$ cat src/rtl/traffic_pkg.sv
// traffic_pkg: mode encodings, emergency FSM states and default widths shared by the request front end
package traffic_pkg;
    localparam logic [1:0] MODE_EMG   = 2'd0;
    localparam logic [1:0] MODE_PED   = 2'd1;
    localparam logic [1:0] MODE_NIGHT = 2'd2;
    localparam logic [1:0] MODE_DAY   = 2'd3;
    localparam int DEF_LANES   = 8;
    localparam int DEF_CORNERS = 8;
    typedef enum logic [1:0] {E_IDLE, E_GRANT, E_GAP} emg_state_t;
endpackage

$ cat src/rtl/input_debouncer.sv
// input_debouncer: per-bit saturating debounce with a one-cycle rising-edge pulse of the debounced bit
module input_debouncer #(
    parameter int WIDTH    = 8,
    parameter int DEBOUNCE = 3
) (
    input  logic             clk,
    input  logic             rst,
    input  logic [WIDTH-1:0] i_raw,
    output logic [WIDTH-1:0] o_deb,
    output logic [WIDTH-1:0] o_rise
);
    localparam int CW = $clog2(DEBOUNCE) + 1;
    logic [WIDTH-1:0] r_deb_q;
    for (genvar g = 0; g < WIDTH; g++) begin : g_bit
        logic [CW-1:0] r_cnt;
        always_ff @(posedge clk or posedge rst)
            if (rst) r_cnt <= '0;
            else     r_cnt <= !i_raw[g] ? '0 : (r_cnt == CW'(DEBOUNCE) ? r_cnt : r_cnt + 1'b1);
        assign o_deb[g] = r_cnt == CW'(DEBOUNCE);
    end
    always_ff @(posedge clk or posedge rst)
        if (rst) r_deb_q <= '0;
        else     r_deb_q <= o_deb;
    assign o_rise = o_deb & ~r_deb_q;
endmodule

$ cat src/rtl/traffic_request_encoder.sv
// traffic_request_encoder: debounces detectors/buttons, round-robin grants emergencies with hold
// limits, and latches pedestrian requests until the controller has served them
module traffic_request_encoder
    import traffic_pkg::*;
#(
    parameter int LANES    = DEF_LANES,
    parameter int CORNERS  = DEF_CORNERS,
    parameter int DEBOUNCE = 3,
    parameter int EMG_HOLD = 16,
    parameter int EMG_MAX  = 64,
    parameter int PED_HOLD = 8
) (
    input  logic               clk,
    input  logic               rst,
    input  logic [LANES-1:0]   emgDetect,
    input  logic [CORNERS-1:0] pedButton,
    input  logic [1:0]         trafficMode,
    output logic               emgSignal,
    output logic [LANES-1:0]   emgLane,
    output logic               pedSignal,
    output logic [CORNERS-1:0] pedLatched
);
    localparam int PW = LANES > 1 ? $clog2(LANES) : 1;
    localparam int HW = $clog2(EMG_MAX) + 1;
    localparam int CW = $clog2(PED_HOLD) + 1;

    logic [LANES-1:0]   w_emg_deb;
    logic [CORNERS-1:0] w_ped_rise;
    logic [PW-1:0]      w_pick;
    logic               w_release;
    logic               w_ped_active;
    logic               w_ped_served;

    emg_state_t         r_state;
    logic [PW-1:0]      r_ptr;
    logic [PW-1:0]      r_idx;
    logic [HW-1:0]      r_hold;
    logic               r_emg_signal;
    logic [LANES-1:0]   r_emg_lane;
    logic [CORNERS-1:0] r_ped_latched;
    logic [CW-1:0]      r_ped_cnt;
    logic               r_ped_signal;

    input_debouncer #(.WIDTH(LANES), .DEBOUNCE(DEBOUNCE)) u_emg_deb (
        .clk(clk), .rst(rst), .i_raw(emgDetect), .o_deb(w_emg_deb), .o_rise()
    );
    input_debouncer #(.WIDTH(CORNERS), .DEBOUNCE(DEBOUNCE)) u_ped_deb (
        .clk(clk), .rst(rst), .i_raw(pedButton), .o_deb(), .o_rise(w_ped_rise)
    );

    // walking downward leaves the nearest set lane at or above r_ptr as the final pick
    always_comb begin
        w_pick = '0;
        for (int k = LANES - 1; k >= 0; k--)
            if (w_emg_deb[(int'(r_ptr) + k) % LANES]) w_pick = PW'((int'(r_ptr) + k) % LANES);
    end

    assign w_release = (r_hold >= HW'(EMG_HOLD - 1) && !w_emg_deb[r_idx]) || r_hold == HW'(EMG_MAX - 1);

    always_ff @(posedge clk or posedge rst)
        if (rst) begin
            r_state      <= E_IDLE;
            r_ptr        <= '0;
            r_idx        <= '0;
            r_hold       <= '0;
            r_emg_signal <= 1'b0;
            r_emg_lane   <= '0;
        end else begin
            case (r_state)
                E_IDLE:
                    if (|w_emg_deb) begin
                        r_state      <= E_GRANT;
                        r_idx        <= w_pick;
                        r_emg_lane   <= LANES'(1) << w_pick;
                        r_emg_signal <= 1'b1;
                        r_hold       <= '0;
                    end
                E_GRANT:
                    if (w_release) begin
                        r_state      <= E_GAP;
                        r_emg_signal <= 1'b0;
                        r_emg_lane   <= '0;
                        r_ptr        <= r_idx == PW'(LANES - 1) ? '0 : r_idx + 1'b1;
                    end else begin
                        r_hold <= r_hold + 1'b1;
                    end
                default: r_state <= E_IDLE;
            endcase
        end

    // service only counts while the controller is in pedestrian mode with something pending
    assign w_ped_active = trafficMode == MODE_PED && |r_ped_latched;
    assign w_ped_served = w_ped_active && r_ped_cnt == CW'(PED_HOLD - 1);

    always_ff @(posedge clk or posedge rst)
        if (rst) begin
            r_ped_latched <= '0;
            r_ped_cnt     <= '0;
            r_ped_signal  <= 1'b0;
        end else begin
            r_ped_latched <= w_ped_served ? w_ped_rise : r_ped_latched | w_ped_rise;
            r_ped_cnt     <= w_ped_active && !w_ped_served ? r_ped_cnt + 1'b1 : '0;
            r_ped_signal  <= |r_ped_latched && !r_emg_signal;
        end

    assign emgSignal  = r_emg_signal;
    assign emgLane    = r_emg_lane;
    assign pedSignal  = r_ped_signal;
    assign pedLatched = r_ped_latched;
endmodule
$ cat config.mk
export PLATFORM = ihp-sg13g2
export DESIGN_NAME = traffic_request_encoder
export DESIGN_NICKNAME = d
export VERILOG_FILES = /design/src/rtl/traffic_pkg.sv /design/src/rtl/input_debouncer.sv /design/src/rtl/traffic_request_encoder.sv
export SDC_FILE = /design/constraint.sdc
export NUM_CORES = 1
export LEC_CHECK = 0
export ABC_AREA = 1
export BUFFER_PORTS_ARGS = -buffer_cell sg13g2_buf_2
export CELL_PAD_IN_SITES_DETAIL_PLACEMENT = 2
export CELL_PAD_IN_SITES_GLOBAL_PLACEMENT = 2
export CORE_MARGIN = 20
export CORE_UTILIZATION = 39
export CTS_CLUSTER_DIAMETER = 50
export DETAILED_ROUTE_END_ITERATION = 16
export PLACE_DENSITY_LB_ADDON = 0.1
export SLEW_MARGIN = 5
export SYNTH_ARGS = -nofsm -noshare
export SYNTH_HDL_FRONTEND = slang
export SYNTH_HIERARCHICAL = 1
export SYNTH_SLANG_ARGS = --single-unit
$ cat constraint.sdc
create_clock -name clk -period 1.9 [get_ports clk]
set_input_delay 0.095 -clock clk [delete_from_list [all_inputs] [get_ports clk]]
set_output_delay 0.095 -clock clk [all_outputs]
set_load 0.02 [all_outputs]
$ cat ihp-sg13g2_excerpts/config.mk
# Some lines of ihp-sg13g2/config.mk
# A value set with ?= is a default, which the design's own settings replace.
export DONT_USE_CELLS += \
sg13g2_lgcp_1 \
sg13g2_sighold \
sg13g2_slgcp_1 \
sg13g2_dfrbp_2
export IO_PLACER_V ?= Metal2
export IO_PLACER_H ?= Metal3
export MIN_ROUTING_LAYER    ?= Metal2
export MAX_ROUTING_LAYER    ?= Metal5
$ cat ihp-sg13g2_excerpts/tech.lef
# Some lines of ihp-sg13g2/lef/sg13g2_tech.lef
LAYER Metal1
  TYPE ROUTING ;
  DIRECTION HORIZONTAL ;
  PITCH 0.42 ;
  WIDTH 0.16 ;
END Metal1
LAYER Metal2
  TYPE ROUTING ;
  DIRECTION VERTICAL ;
  PITCH 0.48 ;
  WIDTH 0.20 ;
END Metal2
LAYER Metal3
  TYPE ROUTING ;
  DIRECTION HORIZONTAL ;
  PITCH 0.42 ;
  WIDTH 0.20 ;
END Metal3
LAYER Metal4
  TYPE ROUTING ;
  DIRECTION VERTICAL ;
  PITCH 0.48 ;
  WIDTH 0.20 ;
END Metal4
LAYER Metal5
  TYPE ROUTING ;
  DIRECTION HORIZONTAL ;
  PITCH 0.42 ;
  WIDTH 0.20 ;
END Metal5
# Some lines of ihp-sg13g2/lef/sg13g2_stdcell.lef
SITE CoreSite
  CLASS CORE ;
  SIZE 0.48 BY 3.78 ;
END CoreSite
$ cat ihp-sg13g2_excerpts/setRC.tcl
# Some lines of ihp-sg13g2/setRC.tcl
# Resistance in kohm and capacitance in pF, per um of wire. Final timing uses extracted values instead.
set_layer_rc -layer Metal2 -resistance 2.53519E-03 -capacitance 1.69121E-04
set_layer_rc -layer Metal3 -resistance 1.54329E-03 -capacitance 1.82832E-04
set_layer_rc -layer Metal4 -resistance 6.31424E-04 -capacitance 1.66454E-04
set_layer_rc -layer Metal5 -resistance 6.84051E-04 -capacitance 8.57431E-05
set_wire_rc -signal -resistance 2.07259E-03 -capacitance 1.73072E-04
set_wire_rc -clock -resistance 2.48603E-03 -capacitance 1.44812E-04
$ cat ihp-sg13g2_excerpts/cells.lib
/* Excerpt of the cell library that the flow read, with its values unchanged. It holds, for a
   selection of cell families, the type with the most instances after synthesis (run 1). It also
   covers part of the worst setup path after synthesis (run 1). Some of that path's arcs have their
   delay table, in full. The other tables are samples, cut to their first index points. Everything
   else is left out. */
/* ihp-sg13g2/lib/sg13g2_stdcell_typ_1p20V_25C.lib */
library (sg13g2_stdcell_typ_1p20V_25C) {
  delay_model : table_lookup;
  capacitive_load_unit (1,pf);
  leakage_power_unit : "1pW";
  time_unit : "1ns";
  voltage_unit : "1V";
  input_threshold_pct_fall : 50;
  input_threshold_pct_rise : 50;
  nom_temperature : 25;
  nom_voltage : 1.2;
  output_threshold_pct_fall : 50;
  output_threshold_pct_rise : 50;
  slew_lower_threshold_pct_fall : 20;
  slew_lower_threshold_pct_rise : 20;
  slew_upper_threshold_pct_fall : 80;
  slew_upper_threshold_pct_rise : 80;
  operating_conditions (sg13g2_stdcell_typ_1p20V_25C) {
    process : 1;
    temperature : 25;
    voltage : 1.2;
  }
  lu_table_template (TIMING_DELAY_7x7ds1) {
    variable_1 : input_net_transition;
    variable_2 : total_output_net_capacitance;
  }
  power_lut_template (passive_POWER_7x1ds1) {
    variable_1 : input_transition_time;
  }
  cell (sg13g2_a21oi_1) {
    area : 9.072;
    pin (Y) {
      direction : "output";
      function : "!((A1*A2)+B1)";
      timing () {
        related_pin : "A2";
        timing_sense : negative_unate;
        timing_type : combinational;
        cell_rise (TIMING_DELAY_7x7ds1) {
          index_1 ("0.0186, 0.0966, 0.174, 0.3294, 0.6408, 1.263, 2.5074");
          index_2 ("0.001, 0.0234, 0.039, 0.0648, 0.108, 0.18, 0.3");
          values ( \
            "0.0549455, 0.186451, 0.276798, 0.42621, 0.675843, 1.09195, 1.7847", \
            "0.0831245, 0.219637, 0.310125, 0.459486, 0.709508, 1.12567, 1.81979", \
            "0.100136, 0.247476, 0.338835, 0.488364, 0.738427, 1.15533, 1.84734", \
            "0.12236, 0.296557, 0.393826, 0.546295, 0.796906, 1.21322, 1.90683", \
            "0.149599, 0.375366, 0.487611, 0.654506, 0.914106, 1.33362, 2.02739", \
            "0.180584, 0.486707, 0.627909, 0.826543, 1.11728, 1.56075, 2.26428", \
            "0.221985, 0.635455, 0.826465, 1.08257, 1.43728, 1.94731, 2.70578" \
          );
        }
      }
    }
    pin (A1) {
      direction : "input";
      capacitance : 0.00301392;
    }
    pin (A2) {
      direction : "input";
      capacitance : 0.00304949;
    }
    pin (B1) {
      direction : "input";
      capacitance : 0.00287829;
    }
  }
  cell (sg13g2_dfrbpq_1) {
    area : 48.9888;
    cell_leakage_power : 510.516;
    pin (Q) {
      direction : "output";
      function : "IQ";
    }
    pin (CLK) {
      direction : "input";
      capacitance : 0.00276968;
      internal_power () {
        rise_power (passive_POWER_7x1ds1) {
          index_1 ("0.0186, 0.0966");
          values ( \
            "0.0110468, 0.0106605" \
          );
        }
      }
    }
    pin (D) {
      direction : "input";
      capacitance : 0.00141962;
    }
    pin (RESET_B) {
      direction : "input";
      capacitance : 0.00508666;
    }
    ff (IQ,IQN) {
      clear : "RESET_B'";
      clocked_on : "CLK";
      next_state : "D";
    }
  }
  cell (sg13g2_inv_1) {
    area : 5.4432;
    cell_leakage_power : 63.0032;
    pin (Y) {
      direction : "output";
      function : "!(A)";
    }
    pin (A) {
      direction : "input";
      capacitance : 0.00286745;
    }
  }
  cell (sg13g2_nand2_1) {
    area : 7.2576;
    cell_leakage_power : 81.2456;
    pin (Y) {
      direction : "output";
      function : "!(A*B)";
      timing () {
        related_pin : "B";
        timing_sense : negative_unate;
        timing_type : combinational;
        cell_fall (TIMING_DELAY_7x7ds1) {
          index_1 ("0.0186, 0.0966, 0.174, 0.3294, 0.6408, 1.263, 2.5074");
          index_2 ("0.001, 0.0234, 0.039, 0.0648, 0.108, 0.18, 0.3");
          values ( \
            "0.0350609, 0.128175, 0.191859, 0.297118, 0.473446, 0.766725, 1.25585", \
            "0.0596944, 0.16506, 0.229528, 0.335047, 0.5114, 0.805367, 1.2942", \
            "0.0739712, 0.196359, 0.264002, 0.370969, 0.547623, 0.84148, 1.33094", \
            "0.0923331, 0.247586, 0.323694, 0.43819, 0.618674, 0.913244, 1.40263", \
            "0.116725, 0.327295, 0.421046, 0.55329, 0.750662, 1.05624, 1.54838", \
            "0.151386, 0.445147, 0.56843, 0.735453, 0.970356, 1.31214, 1.83084", \
            "0.202186, 0.606791, 0.781096, 1.00635, 1.30755, 1.72415, 2.31785" \
          );
        }
      }
    }
    pin (A) {
      direction : "input";
      capacitance : 0.00288593;
    }
    pin (B) {
      direction : "input";
      capacitance : 0.00297812;
    }
  }
}
# --- Word-level counts from Yosys, hierarchy flattened ---
# Index checks and enable logic that the tools add are counted.
totals:
  inputBits: 20
  wordCells: 218
  out_inout_bits: 18
  regBits: 93
op_classes:
  eq_ne: 40
  magnitude_cmp: 10
  n_addsub: 26
  n_reduce_logical: 25
  n_bitwise: 10
  mux: 80
  shift: 1
op_table:
  columns: ["cell", "count"]
  rows:
  - ["$mux W3", 41]
  - ["$add A3 B1 Y3 const B", 18]
  - ["$eq A3 B2 Y1 const B", 16]
  - ["$ne A2 B2 Y1 const B", 19]
  - ["$lt A4 B5 Y1 const B", 7]
  - ["$bmux W1 S3", 9]
  - ["$mux W8", 3]
  - ["$reduce_or A3 Y1", 7]
  - ["$mux W1", 18]
  - ["$pmux W8 S2", 1]
  - ["$reduce_or A8 Y1", 2]
  - ["$mux W7", 2]
  - ["$pmux W7 S2", 1]
  - ["$add A3 B3 Y3 const B", 4]
  - ["$and A8 B8 Y8", 1]
  - ["$lt A3 B4 Y1 const B", 2]
  - ["$not A8 Y8", 1]
  - ["$or A8 B8 Y8", 1]
  - ["$shl A1 B3 Y8 const A", 1]
  - ["$add A7 B1 Y7 const B", 1]
  - ["$and A1 B1 Y1 const A", 7]
  - ["$eq A7 B6 Y1 const B", 1]
  - ["$ge A7 B4 Y1 const B", 1]
  - ["$add A3 B2 Y3 const B", 2]
  - ["15 further kinds", 26]

# --- Logic depth before layout (Yosys ltp) ---
# Gate-level depths: netlist (run 1).
logic_depth:
  ltp_word: 17
  ltp_mapped: 20
  depth_no_buf: 20

# --- Modules after synthesis ---
# Netlist (run 1), hierarchy kept.
modules_own_cells:
  columns: ["mod", "seq_area_each_um2", "instances", "area_per_inst_um2", "cells_each"]
  rows:
  - ["input_debouncer", 1567.6, 2, 2505.7, 153]
  - ["traffic_request_encoder", 1812.6, 1, 4240.2, 326]

# --- Worst setup path before layout (run 1) ---
# No wires, ideal clock.
synth_path:
  kind: "register to register"
  from: "register u_emg_deb.g_bit[0].r_cnt[0]"
  to: "register r_emg_lane[0] (netlist: emgLane[0])"
  path_slack_ns: 0.531
  arrival_time_ns: 1.251
  path_stages_with_launch: 17
  setup_time_ns: 0.117
  n_path_buf: 0
  required_time_ns: 1.783
  period_less_slack_ns: 1.369
  cell_sequence: "dfrbpq_1 -> nand2_2 -> nor2_1 -> inv_1 -> nand2_1 -> nand2_1 -> nand2_1 -> nand2_2 -> nor2b_2 -> nor2b_2 -> a21oi_1 -> o21ai_1 -> nand2_1 -> nand2_2 -> a21oi_1 -> nand3_1 -> nand2_1"
synth_between:
  elab_chain_cells: 15
  elab_cells_between_ends: 44
  cone_classes: "3 x eq/ne; 1 x shift; 35 x mux; 5 x reduce/logical"
synth_rtl:
  columns: ["element", "line_no", "rtl"]
  rows:
  - ["start: declaration", "input_debouncer.sv:15", "logic [CW-1:0] r_cnt;"]
  - ["start signal: assignment", "input_debouncer.sv:18", "else r_cnt <= !i_raw[g] ? '0 : (r_cnt == CW'(DEBOUNCE) ? r_cnt : r_cnt + 1'b1);"]
  - ["$eq A3 B2 Y1 (*)", "input_debouncer.sv:19", "assign o_deb[g] = r_cnt == CW'(DEBOUNCE);"]
  - ["via w_emg_deb[0]", "traffic_request_encoder.sv:27", "logic [LANES-1:0] w_emg_deb;"]
  - ["$bmux W1 S3", "traffic_request_encoder.sv:55", "if (w_emg_deb[(int'(r_ptr) + k) % LANES]) w_pick = PW'((int'(r_ptr) + k) % LANES);"]
  - ["$mux W1 (not written as such) (2 in a row)", "traffic_request_encoder.sv:55", null]
  - ["$mux W3 (8 in a row)", "traffic_request_encoder.sv:55", null]
  - ["$shl A1 B3 Y8", "traffic_request_encoder.sv:74", "r_emg_lane <= LANES'(1) << w_pick;"]
  - ["$mux W8", "traffic_request_encoder.sv:71", "if (|w_emg_deb) begin"]
  - ["$pmux W8 S2", "traffic_request_encoder.sv:69", "case (r_state)"]
  - ["end signal: assignment", "traffic_request_encoder.sv:74", null]
  - ["end: declaration", "traffic_request_encoder.sv:39", "logic [LANES-1:0] r_emg_lane;"]
# Mark *: on every way through the listed nets, which the timed path passes. The rest lies on a longest branch. The select of a mux whose other input is x is not followed.
# A chain may end at the register's enable or synchronous reset.

# --- Final worst setup path (run 1) ---
layout_path:
  from: "register u_emg_deb.g_bit[5].r_cnt[1]"
  to: "register r_emg_lane[1] (netlist: emgLane[1])"
layout_between:
  elab_chain_cells: 15
  elab_cells_between_ends: 44
  cone_classes: "3 x eq/ne; 1 x shift; 35 x mux; 5 x reduce/logical"
layout_rtl:
  columns: ["element", "line_no"]
  rows:
  - ["start: declaration", "input_debouncer.sv:15"]
  - ["start signal: assignment", "input_debouncer.sv:18"]
  - ["$eq A3 B2 Y1 (*)", "input_debouncer.sv:19"]
  - ["via w_emg_deb[5]", "traffic_request_encoder.sv:27"]
  - ["$bmux W1 S3", "traffic_request_encoder.sv:55"]
  - ["$mux W1 (not written as such) (2 in a row)", "traffic_request_encoder.sv:55"]
  - ["$mux W3 (8 in a row)", "traffic_request_encoder.sv:55"]
  - ["$shl A1 B3 Y8", "traffic_request_encoder.sv:74"]
  - ["$mux W8", "traffic_request_encoder.sv:71"]
  - ["$pmux W8 S2", "traffic_request_encoder.sv:69"]
# Marks and branches as above.

# --- Use of the excerpt's cells after synthesis (run 1) ---
synth_cells_by_type:
  columns: ["cell", "count", "area_um2"]
  rows:
  - ["inv_1", 114, 620.5]
  - ["nand2_1", 111, 805.6]
  - ["dfrbpq_1", 101, 4947.9]
  - ["a21oi_1", 31, 281.2]
  - ["other types (23)", 275, 2596.3]
  - ["total", 632, 9251.6]

# --- Slew, load and delay along the worst setup path after synthesis (run 1) ---
# No wires, ideal clock.
synth_launch:
  kind: "register to register"
  launch_clk_at_ns: 0.0000
synth_arcs:
  columns: ["cell", "arc", "edges", "in_slew_ns", "output_load_pF", "arc_delay_ns", "t_out_ns"]
  rows:
  - ["dfrbpq_1", "CLK -> Q", "rise -> rise", 0.0000, 0.0117, 0.1785, 0.1785]
  - ["nand2_2", "B -> Y", "rise -> fall", 0.0583, 0.0165, 0.0817, 0.2602]
  - ["nor2_1", "B -> Y", "fall -> rise", 0.0663, 0.0139, 0.1301, 0.3903]
  - ["inv_1", "A -> Y", "rise -> fall", 0.1361, 0.0028, 0.0526, 0.4429]
  - ["nand2_1", "A -> Y", "fall -> rise", 0.0362, 0.0031, 0.0339, 0.4768]
  - ["nand2_1", "B -> Y", "rise -> fall", 0.0278, 0.0057, 0.0577, 0.5346]
  - ["nand2_1", "A -> Y", "fall -> rise", 0.0467, 0.0091, 0.0562, 0.5908]
  - ["nand2_2", "B -> Y", "rise -> fall", 0.0677, 0.0084, 0.0659, 0.6566]
  - ["nor2b_2", "A -> Y", "fall -> rise", 0.0449, 0.0116, 0.0703, 0.7269]
  - ["nor2b_2", "A -> Y", "rise -> fall", 0.0694, 0.0030, 0.0358, 0.7627]
  - ["a21oi_1", "A2 -> Y", "fall -> rise", 0.0241, 0.0035, 0.0718, 0.8346]
  - ["o21ai_1", "A2 -> Y", "rise -> fall", 0.0592, 0.0028, 0.0597, 0.8942]
  - ["nand2_1", "A -> Y", "fall -> rise", 0.0434, 0.0057, 0.0442, 0.9385]
  - ["nand2_2", "A -> Y", "rise -> fall", 0.0394, 0.0085, 0.0508, 0.9893]
  - ["a21oi_1", "A1 -> Y", "fall -> rise", 0.0427, 0.0124, 0.1230, 1.1123]
  - ["nand3_1", "C -> Y", "rise -> fall", 0.1358, 0.0028, 0.1035, 1.2158]
  - ["nand2_1", "A -> Y", "fall -> rise", 0.0611, 0.0014, 0.0355, 1.2514]
synth_capture:
  arrival_time_ns: 1.2514
  required_time_ns: 1.7825
  path_slack_ns: 0.5312

==> results of run 1 <==
[report_power, final]
group	internal (mW)	switching, mW
sequential	2.97	0.138
clock	1.26	0.588
combinational	0.661	1.22
[metrics by stage]
stage               area [um2]  hold WS (ns)
floorplan                 8773        0.1809
global placement          9183        0.2499
detailed placement        9183        0.2585
CTS                      10210       0.08355
finish                   10220        0.1008
global route             10220       0.09646
[state kept, by name (all words and copies together) (netlist names)]
signal / cells
u_emg_deb/g_bit.r_cnt: 24
u_ped_deb/g_bit.r_cnt: 24
emgLane: 8
pedLatched: 8
u_ped_deb/r_deb_q: 8
r_hold: 7
r_ped_cnt: 4
r_idx: 3
r_ptr: 3
r_state: 2
emgSignal: 1
pedSignal: 1
[routing by layer]
| metal | up-vias | track usage | part of all wire |
|---|---|---|---|
| Metal1 | 2140 | - | - |
| Metal2 | 1673 | 0.1738 | 0.60 |
| Metal3 | 6 | 0.09386 | 0.39 |
| Metal4 | 0 | 0 | 0.0022 |
| Metal5 | - | 0 | 0 |
[worst max path at each step]
stage | from | endpoint | slack (ns) | depth (start not counted)
after floorplan | u_emg_deb/g_bit[0].r_cnt[0]$_DFFE_PP0P_ | emgLane[0]$_DFFE_PP0P_ | 0.56 | 16
after global placement | r_ptr[0]$_DFFE_PP0P_ | emgLane[0]$_DFFE_PP0P_ | 0.21 | 15
after detailed placement | r_ptr[0]$_DFFE_PP0P_ | emgLane[5]$_DFFE_PP0P_ | 0.17 | 15
after CTS | r_ptr[0]$_DFFE_PP0P_ | emgLane[1]$_DFFE_PP0P_ | 0.16 | 15
after global routing | r_ptr[0]$_DFFE_PP0P_ | emgLane[1]$_DFFE_PP0P_ | 0.003 | 16
final | u_emg_deb/g_bit[5].r_cnt[1]$_DFFE_PP0P_ | emgLane[1]$_DFFE_PP0P_ | 0.22 | 18
[timing repair]
action,4_1_cts,5_1_grt
setup endpoints to repair,0,7
endpoints found under the hold margin,47,0
hold buffers,16,0
resized for setup,0,2
[cell type report]
cell class	count	area, um2	share of cell area
Clock buffer	17	749.3	0.07336
Clock inverter	3	16.33	0.001599
Inverter	135	787.5	0.07709
Multi-Input combinational cell	384	3353	0.3282
Sequential cell	93	4556	0.4460
Timing Repair Buffer	73	753.0	0.07371
[worst max-delay path, cell delays in order (launching register included)]
cell and delay, ns:
dfrbpq_1 0.20, nand2_2 0.08, nor2_1 0.18, inv_1 0.11
nand2_1 0.06, nand2_1 0.07, nand2_1 0.05, nand3_1 0.14
nand2_2 0.08, nor2_1 0.04, nand2_1 0.04, nand2_1 0.05
nand2_1 0.04, nand2_1 0.05, nand2_1 0.04, nand2_2 0.06
a21oi_2 0.13, nand3_1 0.10, nand2_1 0.05
==> summary.txt, run 1 <==
CTS
  – Worst-Skew Late Latency: 0.30 ns
  – # clock sinks: 93
  – Setup repair bufs after CTS: 0
  – Max clock buf depth: 2
  – Root Driver: buf_8
  – H-tree Lvls: 4
  – TritonCTS clock tree: done
  – Clock transition at path regs: 0.03 ns
  – Cts bufs inserted: 17

Layout
  – Commonest cells after routing, fill and taps aside: 117 x inv_1, 111 x nand2_1, 93 x dfrbpq_1, 88 x nor2_1, 39 x buf_2
  – Layout area overhead: 16.44%
  – Most common cell after layout, fill and taps aside: inv_1
  – Share of cells above drive strength 1: 0.1901
  – Layout Cells excl Fill: 705
  – N_diodes: 0
  – Layout fillers: 1433
  – Final core utilization: 0.4749
  – Nets@finish: 724

Logic synthesis
  – Synthesized instance count: 616
  – Synth warnings: 5
  – Post-Syn Area: 0.008773 mm2
  – Post-Synthesis Net Count: 636
  – Avg Cell Area, Syn: 14.24 um2

Timing
  – Setup violators final: 0
  – Max Clk Rate: 0.5936 GHz
  – Worst clock skew: 0.01261 ns
  – Hold Violations, Final: 0
  – Slew Viols, Final: 0
  – Worst-Margin Slew: 0.5607 ns
  – Max_slew headroom: 0.7764
  – Fin crit period: 1.685 ns
  – Fin crit share: 0.8867
  – RSZ-0062 raised after global routing: false
  – Final WS setup: 0.2152 ns
  – Setup TNS Final: 0 ns
  – Pins over their fanout limit: 1

Die
  – Tap cells: 0
  – DIE WIDTH: 190.0 um
  – Initial Utilization: 0.4078
  – IO Count: 38
  – Die H: 190.0 um
  – DIE AREA: 0.03609 mm2
  – Num rows: 38
  – Core footprint: 0.02151 mm2

Global route
  – Largest net degree at the start of global routing: 17
  – Vias in the first global route: 4380
  – First-pass GRT wire length: 27300 um
  – Global route overflow: 0
  – Initial antenna violation count: 0
  – GRT Total Usage: 0.06458

Setup path
  – Kind of end point of the critical path: flop
  – R2R Path End: emgLane[1]$_DFFE_PP0P_
  – Maximum fanout along the worst path: 5
  – Worst Reg-to-Reg Cells: 18
  – Crit start category: flop
  – CP Class: flop to flop
  – CP arrival: 1.87 ns
  – R2R setup slack: 0.22 ns
  – Crit Reg-Reg Startpoint: u_emg_deb/g_bit[5].r_cnt[1]$_DFFE_PP0P_
  – Critical Path RT: 2.09 ns

Placement
  – Placed Cells: 669
  – Port Buffers: 37
  – Worst slack, placed: 0.1702 ns
  – Dpl hpwl: 13090 um
  – GPL Wtd Cong: 0.5174

Drt
  – Metal2 WL: 9851 um
  – Routed WL per cell: 23.15 um
  – Metal3 Wirelength: 6430 um
  – Drt first-iter violations: 153
  – Metal4 Routed Length: 36 um
  – Via count: 3819
  – Vias per Instance: 5.417
  – # DRC: 0
  – Routed WL: 16320 um
  – Final ANT Viol Nets: 0
  – TritonRoute pass-1 iters: 4

Power
  – PwrDens: 669.4 mW/mm2
  – Static Leak: 741.3 nW
  – Total power: 6.838 mW
  – VDD IR max: 0.01499 V

Run
  – Max-cap violations: 0

Worst hold path
  – Hold Path Depth: 4
  – Hold crit path type: input port to flop
  – Hold Path End: r_ped_cnt[1]$_DFF_PP0_
  – Worst hold start: trafficMode[1]

Outcome
  – Failing checks: max-fanout violations
  – Status: complete, but fails checks
No activity file was read; power rests on OpenSTA's default activity.
==> run 2: changes to the inputs <==
--- a/config.mk
+++ b/config.mk
@@ -10,7 +10,7 @@
 export CELL_PAD_IN_SITES_DETAIL_PLACEMENT = 2
 export CELL_PAD_IN_SITES_GLOBAL_PLACEMENT = 2
 export CORE_MARGIN = 20
-export CORE_UTILIZATION = 39
+export CORE_UTILIZATION = 36
 export CTS_CLUSTER_DIAMETER = 50
 export DETAILED_ROUTE_END_ITERATION = 16
 export PLACE_DENSITY_LB_ADDON = 0.1
==> constraint.sdc (replaced) <==
create_clock -name clk -period 1.46 [get_ports clk]
set_input_delay 0.073 -clock clk [delete_from_list [all_inputs] [get_ports clk]]
set_output_delay 0.073 -clock clk [all_outputs]
set_load 0.02 [all_outputs]
==> summary.txt, run 2 (synthesis results as in run 1) <==
Timing
  – Fin crit share: 1.087 (+0.2004)
  – Hold WS: 0.04681 ns (-0.05394 ns)
  – Hold Violations, Final: 0 (unchanged)
  – Max_slew headroom: 0.7543 (-0.02212)
  – RSZ-0062 raised after global routing: true
  – Slew Viols, Final: 0 (unchanged)
  – Pins over their fanout limit: 1 (unchanged)
  – Final WS setup: -0.1272 ns (-0.3425 ns)
  – Worst clock skew: 0.01621 ns (+0.003598 ns)
  – Fin crit period: 1.587 ns (-0.09755 ns)
  – Setup violators final: 11 (+11)
  – Worst-Margin Slew: 0.6162 ns (+0.05547 ns)
  – Setup TNS Final: -0.9733 ns (-0.9733 ns)
  – Max Clk Rate: 0.6300 GHz (+6.1%)

Power
  – PwrDens: 859.3 mW/mm2 (+28%)
  – Total power: 9.784 mW (+43%)
  – VDD IR max: 0.01506 V (+0.49%)
  – Static Leak: 801.2 nW (+8.1%)

Setup path
  – Crit start category: flop
  – Most used cell, CP: nand2_2
  – CP Class: flop to flop
  – Kind of end point of the critical path: flop
  – Maximum fanout along the worst path: 5 (unchanged)
  – Crit-path slowest cell: dfrbpq_2
  – Critical Path RT: 1.65 ns (-0.44 ns)
  – CP arrival: 1.77 ns (-0.10 ns)
  – Critical-path cell list: nand2_2 -> nor2_2 -> nand2_2 -> buf_1 -> nand3_1 -> nand3_1 -> nand2_2 -> inv_2 -> nor2_2 -> nor2b_1 -> nand2_1 -> nand2_2 -> nand2_2 -> nand2_2 -> a21oi_2 -> nand3_1 -> nand2_1
  – CP max stage delay: 0.19 ns (about the same)

Global route
  – First-pass GRT wire length: 30530 um (+12%)
  – Vias in the first global route: 4856 (+11%)
  – GRT Total Usage: 0.06713 (+0.002554)
  – Global route overflow: 0 (unchanged)
  – Largest net degree at the start of global routing: 17 (unchanged)
  – Initial antenna violation count: 0 (unchanged)

Drt
  – TritonRoute pass-1 iters: 4 (unchanged)
  – Final ANT Viol Nets: 0 (unchanged)
  – # DRC: 0 (unchanged)
  – Routed WL per cell: 22.73 um (-1.8%)
  – Via count: 4366 (+14%)
  – Vias per Instance: 5.324 (-1.7%)
  – Drt first-iter violations: 157 (+2.6%)
  – Routed WL: 18640 um (+14%)

CTS
  – Cts bufs inserted: 17 (unchanged)
  – TritonCTS clock tree: done
  – # clock sinks: 93 (unchanged)
  – Clock transition at path regs: 0.03 ns (about the same)
  – H-tree Lvls: 4 (unchanged)
  – Worst-Skew Late Latency: 0.31 ns (about the same)
  – Root Driver: buf_8
  – Max clock buf depth: 2 (unchanged)

Layout
  – Layout fillers: 1581 (+10%)
  – Nets@finish: 839 (+16%)
  – Final core utilization: 0.4842 (+0.009317)
  – Layout area overhead: 29.78%
  – Top flop regs: u_emg_deb/g_bit.r_cnt x24, u_ped_deb/g_bit.r_cnt x24
  – Most common cell after layout, fill and taps aside: buf_1
  – N_diodes: 0 (unchanged)
  – Share of cells above drive strength 1: 0.2610 (+0.07090)
  – Commonest cells after routing, fill and taps aside: 120 x buf_1, 110 x inv_1, 84 x nand2_1, 84 x dfrbpq_1, 69 x nor2_1
  – Layout Cells excl Fill: 820 (+16%)

Outcome
  – Status: complete, but fails checks
  – Failing checks: max-fanout violations, negative setup slack

Die
  – DIE AREA: 0.03846 mm2 (+6.6%)
  – Tap cells: 0 (unchanged)
  – Die H: 196.1 um (+3.2%)
  – Num rows: 40 (+5.3%)
  – Core footprint: 0.02351 mm2 (+9.3%)
  – DIE WIDTH: 196.1 um (+3.2%)
  – Initial Utilization: 0.3731 (-0.03474)
  – IO Count: 38 (unchanged)

Placement
  – GPL Wtd Cong: 0.5092 (-1.6%)
  – Placed Cells: 755 (+13%)
  – Port Buffers: 37 (unchanged)
  – Dpl hpwl: 13750 um (+5.1%)

Worst hold path
  – Hold crit path type: input port to flop

Run
  – Max-cap violations: 0 (unchanged)
==> run 2: final timing paths <==
path	endpoint	startpoint	depth (start not counted)	slack, ns
max in group asynchronous	u_emg_deb/g_bit[5].r_cnt[2]$_DFFE_PP0P_	rst	3	0.98
min in group asynchronous	r_hold[2]$_DFFE_PP0P_	rst	2	0.14
min	r_ped_cnt[1]$_DFF_PP0_	trafficMode[1]	4	0.05
max reg2reg	emgLane[0]$_DFFE_PP0P_	u_emg_deb/g_bit[1].r_cnt[0]$_DFFE_PP0P_	17	-0.13
min reg2reg	u_ped_deb/r_deb_q[7]$_DFF_PP0_	u_ped_deb/g_bit[7].r_cnt[2]$_DFFE_PP0P_	1	0.27
max	emgLane[0]$_DFFE_PP0P_	u_emg_deb/g_bit[1].r_cnt[0]$_DFFE_PP0P_	17	-0.13
==> run 2: stage by stage <==
| step | cell area (um2) | setup slack (ns) |
|---|---|---|
| 2_1_floorplan | 8773 | 0.1206 |
| 3_3_place_gp | 9843 | -0.2165 |
| 3_5_place_dp | 9843 | -0.2411 |
| 4_1_cts | 11290 | -0.1113 |
| 5_1_grt | 11390 | -0.2817 |
| 6_report | 11390 | -0.1272 |
==> run 2: worst max-delay path, delay by kind of cell, from the launching register on <==
kind	cells	cell delay (ns)
AO/OA/AOI/OAI	1	0.12
buffers and inverters	2	0.13
flip-flops	1	0.19
AND/OR/NAND/NOR	14	1.03
==> run 2: cell type report <==
type,count,area [um2],share of cell area
Sequential cell,93,4572,0.4016
Clock buffer,17,749.3,0.06582
Timing Repair Buffer,188,1687,0.1482
Inverter,135,800.2,0.07028
Multi-Input combinational cell,384,3560,0.3127
Clock inverter,3,16.33,0.001434
==> run 2: what timing repair did <==
item	4_1_cts	5_1_grt
hold buffers	16	0
endpoints found under the setup margin	18	25
gates resized for setup	56	27
endpoints found under the hold margin	48	0
setup buffers	33	8
pin swaps	36	13
==> run 2: metal layers <==
metal	GRT usage	wire, um
Metal5	0	0
Metal2	0.1876	11480
Metal4	0.0002294	86
Metal3	0.09190	7074
==> run 2: report_power, final <==
part | switching (mW) | internal (mW) | total [mW]
sequential | 0.172 | 3.87 | 4.05
combinational | 1.95 | 1.38 | 3.33
clock | 0.762 | 1.65 | 2.41
total | 2.88 | 6.90 | 9.78
==> run 3: changes to the inputs <==
--- a/config.mk
+++ b/config.mk
@@ -7,13 +7,11 @@
 export LEC_CHECK = 0
 export ABC_AREA = 1
 export BUFFER_PORTS_ARGS = -buffer_cell sg13g2_buf_2
-export CELL_PAD_IN_SITES_DETAIL_PLACEMENT = 2
-export CELL_PAD_IN_SITES_GLOBAL_PLACEMENT = 2
 export CORE_MARGIN = 20
-export CORE_UTILIZATION = 36
+export CORE_UTILIZATION = 54
 export CTS_CLUSTER_DIAMETER = 50
 export DETAILED_ROUTE_END_ITERATION = 16
-export PLACE_DENSITY_LB_ADDON = 0.1
+export PLACE_DENSITY = 0.78
 export SLEW_MARGIN = 5
 export SYNTH_ARGS = -nofsm -noshare
 export SYNTH_HDL_FRONTEND = slang
==> summary.txt, run 3 (synthesis results as in run 1) <==
CTS
  – Worst-Skew Late Latency: 0.33 ns (+0.02 ns)
  – Root Driver: buf_4
  – H-tree Lvls: 4 (unchanged)
  – Max clock buf depth: 2 (unchanged)
  – TritonCTS clock tree: done
  – Cts bufs inserted: 17 (unchanged)
  – Clock transition at path regs: 0.04 ns (about the same)
  – # clock sinks: 93 (unchanged)

Setup path
  – CP Class: flop to flop
  – Maximum fanout along the worst path: 5 (unchanged)
  – Kind of end point of the critical path: flop
  – Crit-path slowest cell: dfrbpq_2
  – R2R Path End: emgLane[5]$_DFFE_PP0P_
  – Most used cell, CP: nand2_2
  – R2R setup slack: -0.13 ns (about the same)
  – Levels on crit path: 16 (-1)
  – Critical Path RT: 1.67 ns (+0.02 ns)
  – Crit start category: flop
  – Worst Reg-to-Reg Cells: 16 (-1)
  – CP arrival: 1.80 ns (+0.03 ns)
  – Critical-path cell list: nand2_2 -> nor2_2 -> buf_1 -> nand2_2 -> nand3_1 -> nand3_1 -> buf_1 -> nand2_1 -> a21oi_2 -> o21ai_1 -> nand2_1 -> nand2_2 -> nand2_2 -> nor2_2 -> nand3_1 -> nand2_1
  – Delay-heaviest family, CP: simple AND/OR/NAND/NOR gates
  – Buf/Inv on CP: 2 (unchanged)
  – Crit Reg-Reg Startpoint: u_emg_deb/g_bit[6].r_cnt[1]$_DFFE_PP0P_
  – CP max stage delay: 0.19 ns (about the same)

Timing
  – Pins over their fanout limit: 1 (unchanged)
  – Hold Violations, Final: 0 (unchanged)
  – RSZ-0062 raised after global routing: true
  – Slew Viols, Final: 0 (unchanged)
  – Fin crit period: 1.589 ns (+0.001867 ns)
  – Hold WS: 0.01502 ns (-0.03180 ns)
  – Worst clock skew: 0.005046 ns (-0.01116 ns)
  – Final WS setup: -0.1291 ns (-0.001867 ns)
  – Setup violators final: 13 (+2)
  – Worst-Margin Slew: 0.5345 ns (-0.08163 ns)
  – Max_slew headroom: 0.7868 (+0.03256)
  – Max Clk Rate: 0.6293 GHz (-0.12%)
  – Fin crit share: 1.088 (+0.001279)

Layout
  – Commonest cells after routing, fill and taps aside: 118 x buf_1, 111 x inv_1, 81 x nand2_1, 79 x dfrbpq_1, 73 x nor2_1
  – Most common cell after layout, fill and taps aside: buf_1
  – N_diodes: 0 (unchanged)
  – Top flop regs: u_emg_deb/g_bit.r_cnt x24, u_ped_deb/g_bit.r_cnt x24
  – Share of cells above drive strength 1: 0.2674 (+0.006424)
  – Layout fillers: 720 (-54%)
  – Fin area: 0.01100 mm2 (-3.4%)
  – Layout area overhead: 25.38%
  – Nets@finish: 838 (-0.12%)

Global route
  – Initial antenna violation count: 0 (unchanged)
  – Global route overflow: 0 (unchanged)
  – First-pass GRT wire length: 25030 um (-18%)
  – Largest net degree at the start of global routing: 17 (unchanged)
  – Vias in the first global route: 4261 (-12%)
  – GRT Total Usage: 0.07423 (+0.007099)

Drt
  – Via count: 4516 (+3.4%)
  – Vias per Instance: 5.514 (+3.6%)
  – Drt first-iter violations: 269 (+71%)
  – Routed WL per cell: 19.00 um (-16%)
  – Routed WL: 15560 um (-17%)
  – TritonRoute pass-1 iters: 4 (unchanged)
  – Final ANT Viol Nets: 0 (unchanged)
  – # DRC: 0 (unchanged)

Placement
  – GPL Wtd Cong: 0.5027 (-1.3%)
  – Dpl hpwl: 11000 um (-20%)
  – Port Buffers: 37 (unchanged)
  – Placed Area: 0.009662 mm2 (-1.8%)

Power
  – PwrDens: 807.2 mW/mm2 (-6.1%)
  – Total power: 8.878 mW (-9.3%)
  – Static Leak: 383.0 nW (-52%)
  – VDD IR max: 0.01465 V (-2.8%)

Die
  – Initial Utilization: 0.5529 (+0.1798)
  – DIE WIDTH: 167.5 um (-15%)
  – Core footprint: 0.01587 mm2 (-33%)
  – Die H: 167.5 um (-15%)
  – IO Count: 38 (unchanged)
  – Num rows: 33 (-18%)
  – DIE AREA: 0.02804 mm2 (-27%)
  – Tap cells: 0 (unchanged)

Outcome
  – Status: complete, but fails checks
  – Failing checks: max-fanout violations, negative setup slack

Worst hold path
  – Hold crit path type: input port to flop
  – Hold Path End: r_ped_cnt[0]$_DFF_PP0_
  – Worst hold start: trafficMode[1]
  – Hold Path Depth: 4 (unchanged)

Run
  – Max-cap violations: 0 (unchanged)
## run 3: cell type report
type                    count  area, um2  area share
multi-input cells         384       3554      0.3232
repair buffers            187       1657      0.1506
inverters                 135      798.3     0.07258
flip-flops and latches     93       4581      0.4165
clock buffers              17      391.9     0.03563
clock inverters             3      16.33    0.001485
## run 3: stage by stage
step	utilization	TNS (ns)	worst slack (ns)	instances
CTS	0.6738	-0.1463	-0.03783	800
finish	0.6932	-1.080	-0.1291	819
global placement	0.6089	-0.5519	-0.09413	733
floorplan	-	0	0.1206	616
global route	0.6932	-3.144	-0.2527	819
detailed placement	0.6089	-1.162	-0.1621	733
## run 3: worst max-delay path by stage
stage / startpoint / end / slack (ns)
after floorplan: u_emg_deb/g_bit[0].r_cnt[0]$_DFFE_PP0P_ / emgLane[0]$_DFFE_PP0P_ / 0.12
after global placement: r_ptr[0]$_DFFE_PP0P_ / emgLane[5]$_DFFE_PP0P_ / -0.09
after detailed placement: r_ptr[0]$_DFFE_PP0P_ / emgLane[5]$_DFFE_PP0P_ / -0.16
after CTS: r_ptr[0]$_DFFE_PP0P_ / emgLane[5]$_DFFE_PP0P_ / -0.04
after global routing: u_emg_deb/g_bit[6].r_cnt[0]$_DFFE_PP0P_ / emgLane[5]$_DFFE_PP0P_ / -0.25
final: u_emg_deb/g_bit[6].r_cnt[1]$_DFFE_PP0P_ / emgLane[5]$_DFFE_PP0P_ / -0.13
## run 3: worst min-delay path, stage by stage
cell	delay (ns)
buf_2	0.05
nor2b_1	0.04
o21ai_1	0.09
nor2_1	0.05
## run 3: per-layer routing
| layer | GRT usage | wire (um) | part of all wire | vias to the layer above |
|---|---|---|---|---|
| Metal1 | - | - | - | 2359 |
| Metal2 | 0.2146 | 9192 | 0.59 | 2023 |
| Metal3 | 0.09705 | 5586 | 0.36 | 130 |
| Metal4 | 0 | 745 | 0.048 | 4 |
| Metal5 | 0 | 38 | 0.0024 | - |
## run 3: repair_timing
action                                  in CTS  in global routing
setup buffers                               31                 22
hold buffers                                16                  0
resized for setup                           37                 49
hold endpoints to repair                    48                  0
pin swaps                                   25                 47
endpoints found under the setup margin      11                 21
## run 3: report_power, final
group          internal, mW  switching (mW)
clock                 0.832           0.604
combinational          1.41            1.99
sequential             3.87           0.167
